==> src/rtl/seq_generator.sv <==
// Serial pattern burst generator: sends PATTERN MSB-first `reps` times with GAP idle cycles between.
// Optional macro SEQ_GEN_PARITY_EN appends an XOR parity bit after each repetition.
module seq_generator #(
  parameter int               PAT_W   = 4,
  parameter logic [PAT_W-1:0] PATTERN = 4'b1011,
  parameter int               GAP     = 2,
  parameter int               CNT_W   = 4
) (
  input  logic             clk,
  input  logic             rst,
  input  logic             start,
  input  logic [CNT_W-1:0] reps,
  output logic             Out,
  output logic             valid,
  output logic             busy,
  output logic             done
);

  localparam int               IDX_W    = (PAT_W > 1) ? $clog2(PAT_W) : 1;
  localparam logic [IDX_W-1:0] IDX_LAST = IDX_W'(PAT_W - 1);
  localparam logic [3:0]       GAP_LAST = 4'((GAP > 0) ? GAP - 1 : 0);

  typedef enum logic [2:0] {
    S_IDLE,
    S_SEND,
    S_GAP,
    S_DONE
`ifdef SEQ_GEN_PARITY_EN
    , S_PARITY
`endif
  } state_e;

  state_e           state_q, state_d;
  logic [IDX_W-1:0] bit_q, bit_d, bit_nx;
  logic [3:0]       gap_q, gap_d;
  logic [CNT_W-1:0] rem_q, rem_d;
  logic             out_q, out_d;
  logic             valid_q, valid_d;
  logic             busy_q, busy_d;
  logic             done_q, done_d;
  logic             load_rep, rep_end;

  assign bit_nx = bit_q - 1'b1;

  // rem_q holds the repetitions still owed after the current one, so reps=0 and reps=1 both load 0
  always_comb begin
    state_d  = state_q;
    bit_d    = bit_q;
    gap_d    = gap_q;
    rem_d    = rem_q;
    out_d    = 1'b0;
    valid_d  = 1'b0;
    busy_d   = 1'b0;
    done_d   = 1'b0;
    load_rep = 1'b0;
    rep_end  = 1'b0;

    case (state_q)
      S_IDLE, S_DONE: begin
        if (start) begin
          rem_d    = (reps == '0) ? '0 : reps - 1'b1;
          load_rep = 1'b1;
        end else begin
          state_d = S_IDLE;
        end
      end
      S_SEND: begin
        if (bit_q != '0) begin
          bit_d   = bit_nx;
          out_d   = PATTERN[bit_nx];
          valid_d = 1'b1;
          busy_d  = 1'b1;
        end else begin
`ifdef SEQ_GEN_PARITY_EN
          state_d = S_PARITY;
          out_d   = ^PATTERN;
          valid_d = 1'b1;
          busy_d  = 1'b1;
`else
          rep_end = 1'b1;
`endif
        end
      end
`ifdef SEQ_GEN_PARITY_EN
      S_PARITY: rep_end = 1'b1;
`endif
      S_GAP: begin
        busy_d = 1'b1;
        if (gap_q == '0) load_rep = 1'b1;
        else             gap_d    = gap_q - 1'b1;
      end
      default: state_d = S_IDLE;
    endcase

    if (rep_end) begin
      if (rem_q != '0) begin
        rem_d = rem_q - 1'b1;
        if (GAP > 0) begin
          state_d = S_GAP;
          gap_d   = GAP_LAST;
          busy_d  = 1'b1;
        end else begin
          load_rep = 1'b1;
        end
      end else begin
        state_d = S_DONE;
        done_d  = 1'b1;
      end
    end

    if (load_rep) begin
      state_d = S_SEND;
      bit_d   = IDX_LAST;
      out_d   = PATTERN[PAT_W-1];
      valid_d = 1'b1;
      busy_d  = 1'b1;
    end
  end

  // ---- stage boundary: control state and registered outputs ----
  always_ff @(posedge clk) begin
    if (rst) begin
      state_q <= S_IDLE;
      out_q   <= 1'b0;
      valid_q <= 1'b0;
      busy_q  <= 1'b0;
      done_q  <= 1'b0;
    end else begin
      state_q <= state_d;
      out_q   <= out_d;
      valid_q <= valid_d;
      busy_q  <= busy_d;
      done_q  <= done_d;
    end
  end

  // Counters are reloaded on every accepted start, so reset leaves them alone
  always_ff @(posedge clk) begin
    bit_q <= bit_d;
    gap_q <= gap_d;
    rem_q <= rem_d;
  end

  assign Out   = out_q;
  assign valid = valid_q;
  assign busy  = busy_q;
  assign done  = done_q;

endmodule

==> config.mk <==
export PLATFORM = asap7
export DESIGN_NAME = seq_generator
export DESIGN_NICKNAME = d
export VERILOG_FILES = /design/src/rtl/seq_generator.sv
export SDC_FILE = /design/constraint.sdc
export NUM_CORES = 1
export LEC_CHECK = 0
export ABC_CLOCK_PERIOD_IN_PS = 290
export CAP_MARGIN = 20
export CORE_AREA = 1 1 5.9 6.1
export CORNER = TC
export CTS_CLUSTER_DIAMETER = 40
export DETAILED_ROUTE_END_ITERATION = 8
export DIE_AREA = 0 0 6.9 7.1
export DONT_BUFFER_PORTS = 1
export PLACE_DENSITY = 0.75
export SLEW_MARGIN = 20
export SYNTH_ARGS = -nofsm -noshare
export SYNTH_HDL_FRONTEND = slang
export SYNTH_SLANG_ARGS = --single-unit
==> constraint.sdc <==
# times in ps, capacitances in fF
create_clock -name clk -period 290 [get_ports clk]
set_clock_uncertainty 10 [all_clocks]
set_input_delay 58 -clock clk [delete_from_list [all_inputs] [get_ports clk]]
set_output_delay 58 -clock clk [all_outputs]
set_load 1 [all_outputs]
==> results, run 1 <==
- The hold violation count in the final report was 0.
- The I/O pin total is 11.
- The final route contains 948 vias.
- The summed area of non-filler cells in the final layout is 14.61 µm².
- Summed over all cells, the static leakage comes to 11.37 nW.
- The share of flip-flops with an asynchronous set or reset is 0%.
- The largest net degree at the start of global routing is 11.
- The hold-critical path depth is 2.
- After technology mapping, the gate count stands at 114.
- At the placement stage, the worst setup path has a slack of 35.32 ps.
- Setup repair after global routing left no endpoint under its margin.
- Timing would allow up to 3.938 GHz.
- Across the run, the number of max-cap violations was 0.
- Once the floorplan was initialized, standard cells occupied 57.16% of the core.
- The remaining global-route overflow is 0.
- Summed over all nets, the half-perimeter wirelength after detailed placement is 160.5 µm.
- The final cell utilization of the core is 61.85%.
- Dividing the final minimum period by the clock period gives 87.57%.
- The ratio of total power to cell area is 11990 nW/µm².
- For this run, design rule violations remaining after detail routing come to 0.
- The post-route netlist has 18.80% of its cells at a drive strength greater than 1.
- The count of buffers from port buffering is 0.
- The total routed wirelength is 209 µm.
- The floorplan step defined a die boundary enclosing 48.99 µm².
- The cell family contributing the most delay on the critical path is simple AND/OR/NAND/NOR gates.
- The terminating pin of the worst hold path is state_q[1]$_SDFFE_PP0P_.
- In this run the horizontal extent of the chip is 6.900 µm.
- In this run the number of H-tree levels came out at 1.
- The core region is 23.62 µm².
- The worst-case IR drop observed on VDD is 4325 µV.
- Clock-pin slew was measured on the worst setup and hold paths at 27 ps.
- The clock latency at the later pin of the worst-skew pair is 43 ps.
- The net count after synthesis is 121.
- Counting cells, the worst reg-to-reg path comes to 4.
- The synthesized cell area is 13.50 µm².
- The number of fill cells in the layout is 131.
- The startpoint of the worst hold path is rst.
- The slowest library cell on the worst path is DFFHQNx1.
- The flow ran to the end, and the final reports show no timing, DRC or antenna violations.
- The minimum clock period is 254.0 ps.
- Global routing used 5.683% of the available tracks across all layers.
- For this run, the number of Yosys warnings is 1.
- The y dimension of the die is 7.100 µm.
- The synthesized design spends more area on one cell type than any other, namely DFFHQNx1.
- The first-pass iteration count of the detailed router is 2.
- The CTS tree is built.
- Data arrives at the worst endpoint at 276 ps.
- The critical path starts at rem_q[1]$_DFF_P_.
- The wire length per cell after detailed routing is 1.366 µm.
- The number of antenna diodes in the final layout is 0.
- Once the clock tree was built, the setup fixing pass inserted 0 buffers.
- The final weighted congestion in routability-driven placement is 0.4956.
- The number of global-route vias before repair came to 888.
- After synthesis, the cell types taking the most area are DFFHQNx1 (35%), AND3x1 (7.8%), INVx1 (6.8%).
- After the first detailed-routing iteration, the DRC count stood at 22.
- No sink is reached through more buffers than the 2 on the longest clock path.
- After layout, the worst setup slack is 36.04 ps.
- The global routing usage on M2 is 12.94%.
- The cell area reported after detailed placement is 14.32 µm².
- Walking the worst path, the cells encountered are AND4x2 > OR4x1 > OA211x2 > NOR2x2.
- The master cell of the clock root buffer is BUFx2.
- In this run the worst path has a maximum fanout of 7.
- The most used routing layer in global routing is M2.
- The sequential element share of the synthesized area is 34.56%.
- The number of nets still failing antenna checks after routing is 0.
- INVx1 is the most common cell in the netlist.
- In this run the biggest area consumer among cell types represents 34.56% of the synthesized area.
- Synthesis inferred 16 register bits.
- The worst setup path is launched from a flop.
- The final-layout setup total negative slack is 0 ps.
- The number of buffers and inverters on the critical path is 0.
- In this run the core area contains 18 standard-cell rows.
- For this run, global-route usage on M4 was measured as 1.836%.
- After synthesis, the most frequently instantiated cells are INVx1 (21), DFFHQNx1 (16), AND3x1 (12).
- The worst endpoint required time is 312 ps.
- The slew at the pin closest to its max-slew limit is 82.21 ps.
- The worst relative slew slack is 74.31%.
- In this run the critical register-to-register path is captured at busy$_SDFF_PP0_.
- The worst register-to-register path has a setup slack of 36 ps.
- The classification of the worst-slack hold path is input port to flop.
- From synthesis to final layout, the design area changed by 8.208%.
- The distinct cell type count of the synthesized netlist is 23.
- The detail-routed via count per cell is 6.196.
- The startpoint identified for the worst register-to-register timing path is rem_q[1]$_DFF_P_.
- Among all flip-flop cells after synthesis, the most frequent one is DFFHQNx1.
- The global-route track usage on M3 is 11.01%.
- In this run, CTS created clock tree buffers numbering 3.
- STA classifies the critical path endpoint as a flop.
- The final-report setup violation count is 0.
- The final number of max-transition violations is 0.
- For this run, the slowest stage of the critical path takes 73 ps.
- The first global-routing pass estimated 371 µm of wire.
- A synthesized cell averages 0.1184 µm².
- The total power consumption of the routed design is 0.1752 mW.
- The total number of clock tree sinks is 16.
- The worst setup path is of the flop to flop kind.
- After the last flow step, the layout net total stands at 126.
-- worst reg2reg max path, stage delays in order (launching register included) --
cell      delay, ps
DFFHQNx1         73
AND4x2           35
OR4x1            61
OA211x2          54
NOR2x2           10
-- per-stage QoR --
stage               hold WS, ps  std cells
finish                    6.864        153
floorplan                 52.87        114
global route              6.236        153
CTS                       6.534        153
global placement          43.41        149
detailed placement        43.43        149
-- flip-flops by register name (all words and copies together) (netlist names) --
signal and flops:
Out 1, done 1, gap_q 4, valid 1, busy 1, rem_q 4
bit_q 2, state_q 2
-- layout by cell type (no fill, tap or decap), types with 3 or more instances in the layout --
cell type,count
NAND3x1,3
BUFx2,4
BUFx3,4
AND3x1,12
DFFHQNx1,16
AOI21x1,4
AO21x1,9
OA211x2,3
OR3x1,7
AND4x1,3
INVx1,21
NOR2x1,4
OA21x2,3
OR4x1,4
AND2x2,4
NAND2x1,6
-- per-layer routing --
layer | wire (µm) | part of all wire [%] | up-vias
M2 | 81 | 39 | 489
M1 | - | - | 396
M7 | 0 | 0 | -
M4 | 18 | 8.6 | 12
M6 | 0 | 0 | 0
M3 | 101 | 48 | 51
M5 | 8 | 3.8 | 0
-- where the power goes --
| group | internal, mW | switching [mW] |
|---|---|---|
| Combinational | 0.0265 | 0.0248 |
| Sequential | 0.0823 | 0.0113 |
| Clock | 0.0108 | 0.0194 |
| Total | 0.120 | 0.0555 |
-- what timing repair did --
item                                   CTS  global route
resized for setup                        0             0
endpoints found under the hold margin    4             0
hold buffers                             1             0
-- area by class of cell --
| class | count | area (µm²) | area share (%) |
|---|---|---|---|
| multi-input cells | 72 | 7.334 | 50.20 |
| flip-flops and latches | 16 | 4.666 | 31.94 |
| repair buffers | 5 | 0.4228 | 2.894 |
| clock buffers | 3 | 0.2187 | 1.497 |
| inverters | 21 | 0.9185 | 6.287 |
| well taps | 36 | 1.050 | 7.186 |
-- cells by family after synthesis --
logic type | synth area share [%]
buffers and inverters | 11.12
DFF | 34.56
AOI/OAI and AO/OA | 18.90
xor gates and xnor gates | 2.376
and+or+nand+nor | 33.05
-- worst max path at each step --
stage / end / slack [ps] / cells after the start
2_1_floorplan: busy$_SDFF_PP0_ / 50 / 5
3_5_place_dp: busy$_SDFF_PP0_ / 35 / 4
6_report: busy$_SDFF_PP0_ / 36 / 4
3_3_place_gp: busy$_SDFF_PP0_ / 39 / 4
5_1_grt: busy$_SDFF_PP0_ / 30 / 4
4_1_cts: busy$_SDFF_PP0_ / 36 / 4
(Power assumes the default switching activity.)
==> run 2: changes to the inputs <==
- CELL_PAD_IN_SITES_DETAIL_PLACEMENT: default -> 1
- CELL_PAD_IN_SITES_GLOBAL_PLACEMENT: default -> 1
- CORE_AREA: 1 1 5.9 6.1 -> 1 1 6.5 6.7
- DIE_AREA: 0 0 6.9 7.1 -> 0 0 7.5 7.7
- PLACE_DENSITY: 0.75 -> default
- PLACE_DENSITY_LB_ADDON: default -> 0.1
==> run 2 against run 1 <==
Register-to-register slack improved by 3 ps. Non-clock buffer count increased by 2. Sequential share of layout area decreased by 0.62 points. Core utilization decreased by 11 points. Combinational power increased by 4.3%. Sequential power decreased by 0.4%. First-iteration DRC count increased by 14%. Critical endpoint is now rem_q[2]$_DFF_P_. Worst setup slack improved by 3.1 ps. Critical path type unchanged. Flip-flop and latch count unchanged. Global-route usage increased by 0.11 points. Design area increased by 2.0%. Die area increased by 18%.
==> results, run 2 (synthesized netlist as in run 1, its figures left out) <==
- Run status: finished, final reports clean (unchanged).
- The share of layout cells above drive strength 1 is 20.17% (was 18.80%).
- The net total in the final layout came to 128 (was 126).
- The number of rows created at floorplan was 20 (was 18).
- The register area was 4.666 µm² (unchanged).
- The remaining global-route overflow is 0 (unchanged).
- The CTS clock-pin slew for the worst setup and hold paths came to 29 ps (was 27 ps).
- The footprint of the multi-input gates is 7.334 µm² (unchanged).
- The standard cell core area is 29.45 µm² (was 23.62 µm²).
- The total power consumption of the routed design came to 0.1781 mW (was 0.1752 mW).
- The M4 wire length is 15 µm (was 18 µm).
- The I/O pin total is 11 (unchanged).
- Largest registers: gap_q: 4 flops, rem_q: 4 flops (unchanged).
- The first-pass iteration count of the detailed router is 2 (unchanged).
- The critical path class is flop to flop (unchanged).
- The effective utilization at floorplan was 45.84% (was 57.16%).
- The H-tree depth reported by CTS came to 1 (unchanged).
- The worst relative slew slack is 74.86% (was 74.31%).
- The buffer count from post-CTS setup fixing is 0 (unchanged).
- The total of max-cap violations is 0 (unchanged).
- The number of fill cells in the layout is 217 (was 131).
- The maximum clock frequency is 3.986 GHz (was 3.938 GHz).
- The minimum clock period is 250.9 ps (was 254.0 ps).
- The master cell of the clock root buffer is BUFx2 (unchanged).
- Leading cell types in the layout, fill and taps excluded: INVx1 (21), DFFHQNx1 (16), AND3x1 (12), AO21x1 (9), OR3x1 (7) (unchanged).
- The largest net degree at the start of global routing is 10 (was 11).
- The final-report setup violation count is 0 (unchanged).
- The total routed wirelength is 251 µm (was 209 µm).
- The maximum fanout along the worst path is 6 (was 7).
- The number of global-route vias before repair came to 984 (was 888).
- The global-route track usage on M3 is 11.88% (was 11.01%).
- The ratio of total power to cell area is 11950 nW/µm² (was 11990 nW/µm²).
- The critical path capture point type was a flop (unchanged).
- The width of the die is 7.500 µm (was 6.900 µm).
- The slew at the pin closest to its max-slew limit is 80.46 ps (was 82.21 ps).
- The detailed-routed wire length on M3 is 122 µm (was 101 µm).
- The residual DRC count was 0 (unchanged).
- The share of the cycle needed by the critical path after routing is 86.50% (was 87.57%).
- The non-filler instance count after layout is 159 (was 153).
- The most used routing layer in global routing is M2 (unchanged).
- The kind of start point of the critical path is a flop (unchanged).
- The y dimension of the die was 7.700 µm (was 7.100 µm).
- The M4 track demand over resource in global routing is 2.120% (was 1.836%).
- The worst endpoint required time came to 313 ps (was 312 ps).
- The global-route usage over all layers is 5.796% (was 5.683%).
- The layout-stage area growth over the synthesis result is 10.37% (was 8.208%).
- The peak supply drop is 4440 µV (was 4325 µV).
- The final weighted congestion in routability-driven placement is 0.5184 (was 0.4956).
- The post-detailed-placement half-perimeter wirelength is 199.5 µm (was 160.5 µm).
- The total number of clock tree sinks is 16 (unchanged).
- The final number of max-transition violations is 0 (unchanged).
- The final-layout setup total negative slack is 0 ps (unchanged).
- The total vias in the final route is 970 (was 948).
- The leading cell type in the layout, fill and taps excluded is INVx1 (unchanged).
- The number of instances in the placed design came to 155 (was 149).
- The routed length on M2 was 104 µm (was 81 µm).
- The count of buffers from port buffering is 0 (unchanged).
- The wire length per cell after detailed routing is 1.579 µm (was 1.366 µm).
- The wire length of the first global-routing pass is 429 µm (was 371 µm).
- The CTS tree is built (unchanged).
- The final worst setup slack came to 39.14 ps (was 36.04 ps).
- The number of clock buffers inserted by TritonCTS was 3 (unchanged).
- RSZ-0062 raised after global routing: no (unchanged).
- The setup slack at placement is 38.73 ps (was 35.32 ps).
- The detail-routed via count per cell is 6.101 (was 6.196).
- The hold violation count in the final report is 0 (unchanged).
- The final antenna diode count came to 0 (unchanged).
- The clock tree buffer depth was 2 (unchanged).
- The leakage component of the power is 11.61 nW (was 11.37 nW).
- The count of cells resized by post-cts repair is 0 (unchanged).
- The violation count after the first detailed-route iteration was 25 (was 22).
- The global routing usage on M2 is 12.22% (was 12.94%).
- The floorplan die area is 57.75 µm² (was 48.99 µm²).
- The number of nets still failing antenna checks after routing is 0 (unchanged).
- The classification of the worst-slack hold path is input port to flop (unchanged).
- The critical path arrival is 274 ps (was 276 ps).
- The clock latency at the later pin of the worst-skew pair came to 43 ps (about the same).
run 2: per-layer routing:
| metal | share of wire [%] | vias up |
|---|---|---|
| M1 | - | 400 |
| M4 | 6.0 | 11 |
| M2 | 41 | 528 |
| M7 | 0 | - |
| M5 | 3.6 | 0 |
| M3 | 49 | 31 |
| M6 | 0 | 0 |
run 2: worst max-delay path, cell delays in order (launching register included):
cell and delay, ps:
DFFHQNx1 75, INVx1 38, BUFx3 30, AND3x1 35, AND2x2 25, AO221x1 26
run 2: timing repair:
item | CTS | global route
hold endpoints to repair | 4 | 0
endpoints found under the setup margin | 0 | 0
hold buffers | 1 | 0
run 2: worst paths after layout:
check	start	endpoint	slack [ps]	cells past startpoint
setup reg to reg	state_q[0]$_SDFFE_PP0P_	rem_q[2]$_DFF_P_	39	5
hold / removal	reps[3]	rem_q[3]$_DFF_P_	7	1
setup / recovery	state_q[0]$_SDFFE_PP0P_	rem_q[2]$_DFF_P_	39	5
hold reg to reg	bit_q[1]$_SDFFE_PP1P_	bit_q[1]$_SDFFE_PP1P_	57	1
run 2: layout make-up:
| cell class | instances | area share (%) |
|---|---|---|
| clock buffers | 3 | 1.468 |
| inverters | 21 | 6.164 |
| multi-input cells | 72 | 49.22 |
| flip-flops and latches | 16 | 31.31 |
| well taps | 40 | 7.828 |
| repair buffers | 7 | 4.012 |
run 2: report_power, final:
group          total [mW]  internal, mW  switching, mW  leakage [nW]
clock              0.0314        0.0108         0.0206         0.205
sequential         0.0932        0.0823         0.0109          3.59
combinational      0.0535        0.0279         0.0256          7.81
run 2: through the flow:
stage	utilization (%)	hold slack [ps]	instance area (µm²)
floorplan	-	52.87	13.50
global placement	49.60	43.47	14.61
detailed placement	49.60	43.54	14.61
CTS	50.59	6.252	14.90
global route	50.59	5.005	14.90
finish	50.59	6.802	14.90
==> run 3: changes to the inputs <==
- ABC_AREA: default -> 1
- CORE_AREA: 1 1 6.5 6.7 -> 1 1 6.7 6.9
- DIE_AREA: 0 0 7.5 7.7 -> 0 0 7.7 7.9
==> run 3 against run 2 <==
Sequential share of layout area fell by 3.3 points. Via count fell by 8.7%. Non-clock buffer count down 6. Combinational power grew 17%. Cell count grew 3.1%. Critical path depth rose by 3.
==> results, run 3 <==
- The final-layout setup total negative slack is 0 ps (unchanged).
- The hold-critical path depth is 2 (was 1).
- The leakage component of the power is 12.31 nW (was 11.61 nW).
- The total power consumption of the routed design was 0.2110 mW (was 0.1781 mW).
- The instance count of the mapped netlist was 119 (was 114).
- The number of instances in the placed design came to 159 (was 155).
- The width of the die is 7.700 µm (was 7.500 µm).
- The residual DRC count is 0 (unchanged).
- The layout-stage area growth over the synthesis result was 9.695% (was 10.37%).
- The terminating pin of the worst hold path is done$_SDFF_PP0_ (was rem_q[3]$_DFF_P_).
- The final number of max-transition violations is 0 (unchanged).
- The final-report setup violation count is 0 (unchanged).
- The flip-flop and latch count after synthesis came to 16 (unchanged).
- The wire length of the first global-routing pass was 397 µm (was 429 µm).
- Largest registers: gap_q: 4 flops, rem_q: 4 flops (unchanged).
- The post-detailed-placement half-perimeter wirelength is 186.5 µm (was 199.5 µm).
- The peak supply drop is 6037 µV (was 4440 µV).
- The total routed wirelength is 217 µm (was 251 µm).
- The post-route worst hold slack is 11.86 ps (was 6.802 ps).
- The remaining global-route overflow is 0 (unchanged).
- Leading cell types by count after synthesis: NAND2x1 (17), DFFHQNx1 (16), INVx1 (16) (was INVx1 (21), DFFHQNx1 (16), AND3x1 (12)).
- The leading cell type by number of instances after synthesis is NAND2x1 (was INVx1).
- The share of the cycle needed by the critical path after routing is 86.72% (was 86.50%).
- The CTS clock-pin slew for the worst setup and hold paths is 30 ps (was 29 ps).
- RSZ-0062 raised after global routing: no (unchanged).
- Cell types with the largest area share after synthesis: DFFHQNx1 (31%), NAND2x1 (9.8%), AOI21x1 (8.4%) (was DFFHQNx1 (35%), AND3x1 (7.8%), INVx1 (6.8%)).
- The slew at the pin closest to its max-slew limit is 77.71 ps (was 80.46 ps).
- The summed area of non-filler cells in the final layout is 16.66 µm² (was 14.90 µm²).
- The buffer count from post-CTS setup fixing came to 0 (unchanged).
- The clock tree buffer depth is 2 (unchanged).
- The synthesized cell area is 15.19 µm² (was 13.50 µm²).
- The wire length per cell after detailed routing came to 1.323 µm (was 1.579 µm).
- The largest net degree at the start of global routing is 10 (unchanged).
- Leading cell types in the layout, fill and taps excluded: NAND2x1 (17), DFFHQNx1 (16), INVx1 (16), NOR2x1 (12), AOI21x1 (11) (was INVx1 (21), DFFHQNx1 (16), AND3x1 (12), AO21x1 (9), OR3x1 (7)).
- The flop-to-flop setup slack is 39 ps (about the same).
- The launching point of the worst reg2reg path is state_q[0]$_SDFFE_PP0P_ (unchanged).
- The global-route usage over all layers came to 5.187% (was 5.796%).
- The final cell utilization of the core is 51.84% (was 50.59%).
- The fraction of post-synthesis cell area in the top cell type by area was 30.71% (was 34.56%).
- The net total in the final layout came to 130 (was 128).
- The cell type with the highest aggregate area in the netlist is DFFHQNx1 (unchanged).
- The number of fill cells in the layout is 244 (was 217).
- The critical path capture point type was a flop (unchanged).
- The share of flip-flops with an asynchronous set or reset is 0% (unchanged).
- The non-filler instance count after layout is 164 (was 159).
- The effective utilization at floorplan is 47.25% (was 45.84%).
- The share of layout cells above drive strength 1 is 21.31% (was 20.17%).
- The setup slack at placement was 35.17 ps (was 38.73 ps).
- The final worst setup slack was 38.50 ps (was 39.14 ps).
- The total vias in the final route is 886 (was 970).
- The standard cell core area is 32.15 µm² (was 29.45 µm²).
- The minimum clock period came to 251.5 ps (was 250.9 ps).
- The number of rows created at floorplan is 21 (was 20).
- The violation count after the first detailed-route iteration was 27 (was 25).
- The worst reg2reg path endpoint is gap_q[2]$_DFF_P_ (was rem_q[2]$_DFF_P_).
- The maximum clock frequency is 3.976 GHz (was 3.986 GHz).
- The H-tree depth reported by CTS is 1 (unchanged).
- The hold violation count in the final report came to 0 (unchanged).
- The worst relative slew slack is 75.71% (was 74.86%).
- The slowest library cell on the worst path was DFFHQNx1 (unchanged).
- The master cell of the clock root buffer is BUFx2 (unchanged).
- The detail-routed via count per cell is 5.402 (was 6.101).
- The startpoint of the worst hold path is rst (was reps[3]).
- The count of buffers from port buffering is 0 (unchanged).
- The number of global-route vias before repair is 939 (was 984).
- The cell area reported after detailed placement is 16.26 µm² (was 14.61 µm²).
- The critical path arrival was 278 ps (was 274 ps).
- The number of clock buffers inserted by TritonCTS is 3 (unchanged).
- The maximum fanout along the worst path is 7 (was 6).
- The net count after synthesis is 126 (was 121).
- The sequential element share of the synthesized area came to 30.71% (was 34.56%).
- The total of max-cap violations is 0 (unchanged).
- The first-pass iteration count of the detailed router is 2 (unchanged).
- The y dimension of the die was 7.900 µm (was 7.700 µm).
- The final antenna diode count is 0 (unchanged).
- The total number of clock tree sinks is 16 (unchanged).
- The most numerous cell on the critical path is NOR2x2.
- The distinct cell type count of the synthesized netlist is 24 (was 23).
- The number of hold buffers added after CTS is 1 (unchanged).
- The count of cells resized by post-cts repair came to 0 (unchanged).
- Run status: finished, final reports clean (unchanged).
- Worst path cell trace: INVx4 > NAND2x2 > NOR2x2 > INVx5 > NOR2x2 > INVx4 > NAND2x2 > NOR2x2 (was INVx1 > BUFx3 > AND3x1 > AND2x2 > AO221x1).
- The leading cell type in the layout, fill and taps excluded is NAND2x1 (was INVx1).
- The CTS tree is built (unchanged).
- The kind of start point of the critical path is a flop (unchanged).
- The number of nets still failing antenna checks after routing is 0 (unchanged).
- The critical path class is flop to flop (unchanged).
- The synthesized area per cell was 0.1277 µm² (was 0.1184 µm²).
- The delay of the slowest cell on the worst path came to 84 ps (was 75 ps).
- The path depth of the worst reg2reg path was 8 (was 5).
- The ratio of total power to cell area is 12660 nW/µm² (was 11950 nW/µm²).
- The number of warnings reported in the yosys synthesis log is 1 (unchanged).
- The floorplan die area came to 60.83 µm² (was 57.75 µm²).
- The final weighted congestion in routability-driven placement is 0.4807 (was 0.5184).
- The I/O pin total was 11 (unchanged).
- The clock latency at the later pin of the worst-skew pair is 45 ps (was 43 ps).
- The classification of the worst-slack hold path was input port to flop (unchanged).
- The worst endpoint required time came to 316 ps (was 313 ps).
- The main flop type after synthesis is DFFHQNx1 (unchanged).
run 3: cell types whose count changed after synthesis, moves of 4 or more:
cell     change
AO21x1       -6
NAND2x2      +4
OAI21x1      +5
AND3x1       -9
OR4x1        -4
NOR2x2       +5
NAND2x1     +11
OR3x1        -5
AOI21x1      +7
NOR3x1       +5
INVx1        -5
NOR2x1       +8
run 3: report_power, final:
group,switching [mW],internal [mW],total (mW)
clock,0.0211,0.0170,0.0380
sequential,0.0213,0.0891,0.110
combinational,0.0353,0.0273,0.0626
run 3: worst max-delay path: cells and delay by family (launching register included):
kind                   cells  cell delay (ps)
and+or+nand+nor            5               92
buffers and inverters      3               53
DFF                        1               84
run 3: how the worst max path moves through the flow:
stage                                       start                to  cells past startpoint
after detailed placement  state_q[0]$_SDFFE_PP0P_  gap_q[2]$_DFF_P_                      8
after CTS                 state_q[0]$_SDFFE_PP0P_  gap_q[2]$_DFF_P_                      8
final                     state_q[0]$_SDFFE_PP0P_  gap_q[2]$_DFF_P_                      8
after floorplan           state_q[0]$_SDFFE_PP0P_  gap_q[2]$_DFF_P_                      8
after global routing      state_q[0]$_SDFFE_PP0P_  gap_q[2]$_DFF_P_                      8
after global placement    state_q[0]$_SDFFE_PP0P_  gap_q[2]$_DFF_P_                      8
run 3: logic make-up after synthesis:
kind of cell,Yosys count,share of synthesized area [%]
compound gates,21,15.55
buf+inv,22,7.869
simple gates,57,42.71
xor+xnor,3,3.167
flops,16,30.71
run 3: layout make-up:
type	count	area, µm²	share of cell area, %
multi-input cells	81	9.331	55.99
flip-flops and latches	16	4.666	28.00
well taps	42	1.225	7.349
inverters	20	1.035	6.212
clock buffers	4	0.3353	2.012
repair buffers	1	0.07290	0.4374
run 3: layer usage:
metal / track usage, % / vias to the layer above / wire (µm) / part of all wire [%]
M1: - / 377 / - / -
M2: 10.58 / 474 / 89 / 41
M3: 10.55 / 25 / 107 / 49
M4: 2.119 / 10 / 10 / 4.6
M5: 2.022 / 0 / 9 / 4.1
M6: 0 / 0 / 0 / 0
M7: 0 / - / 0 / 0
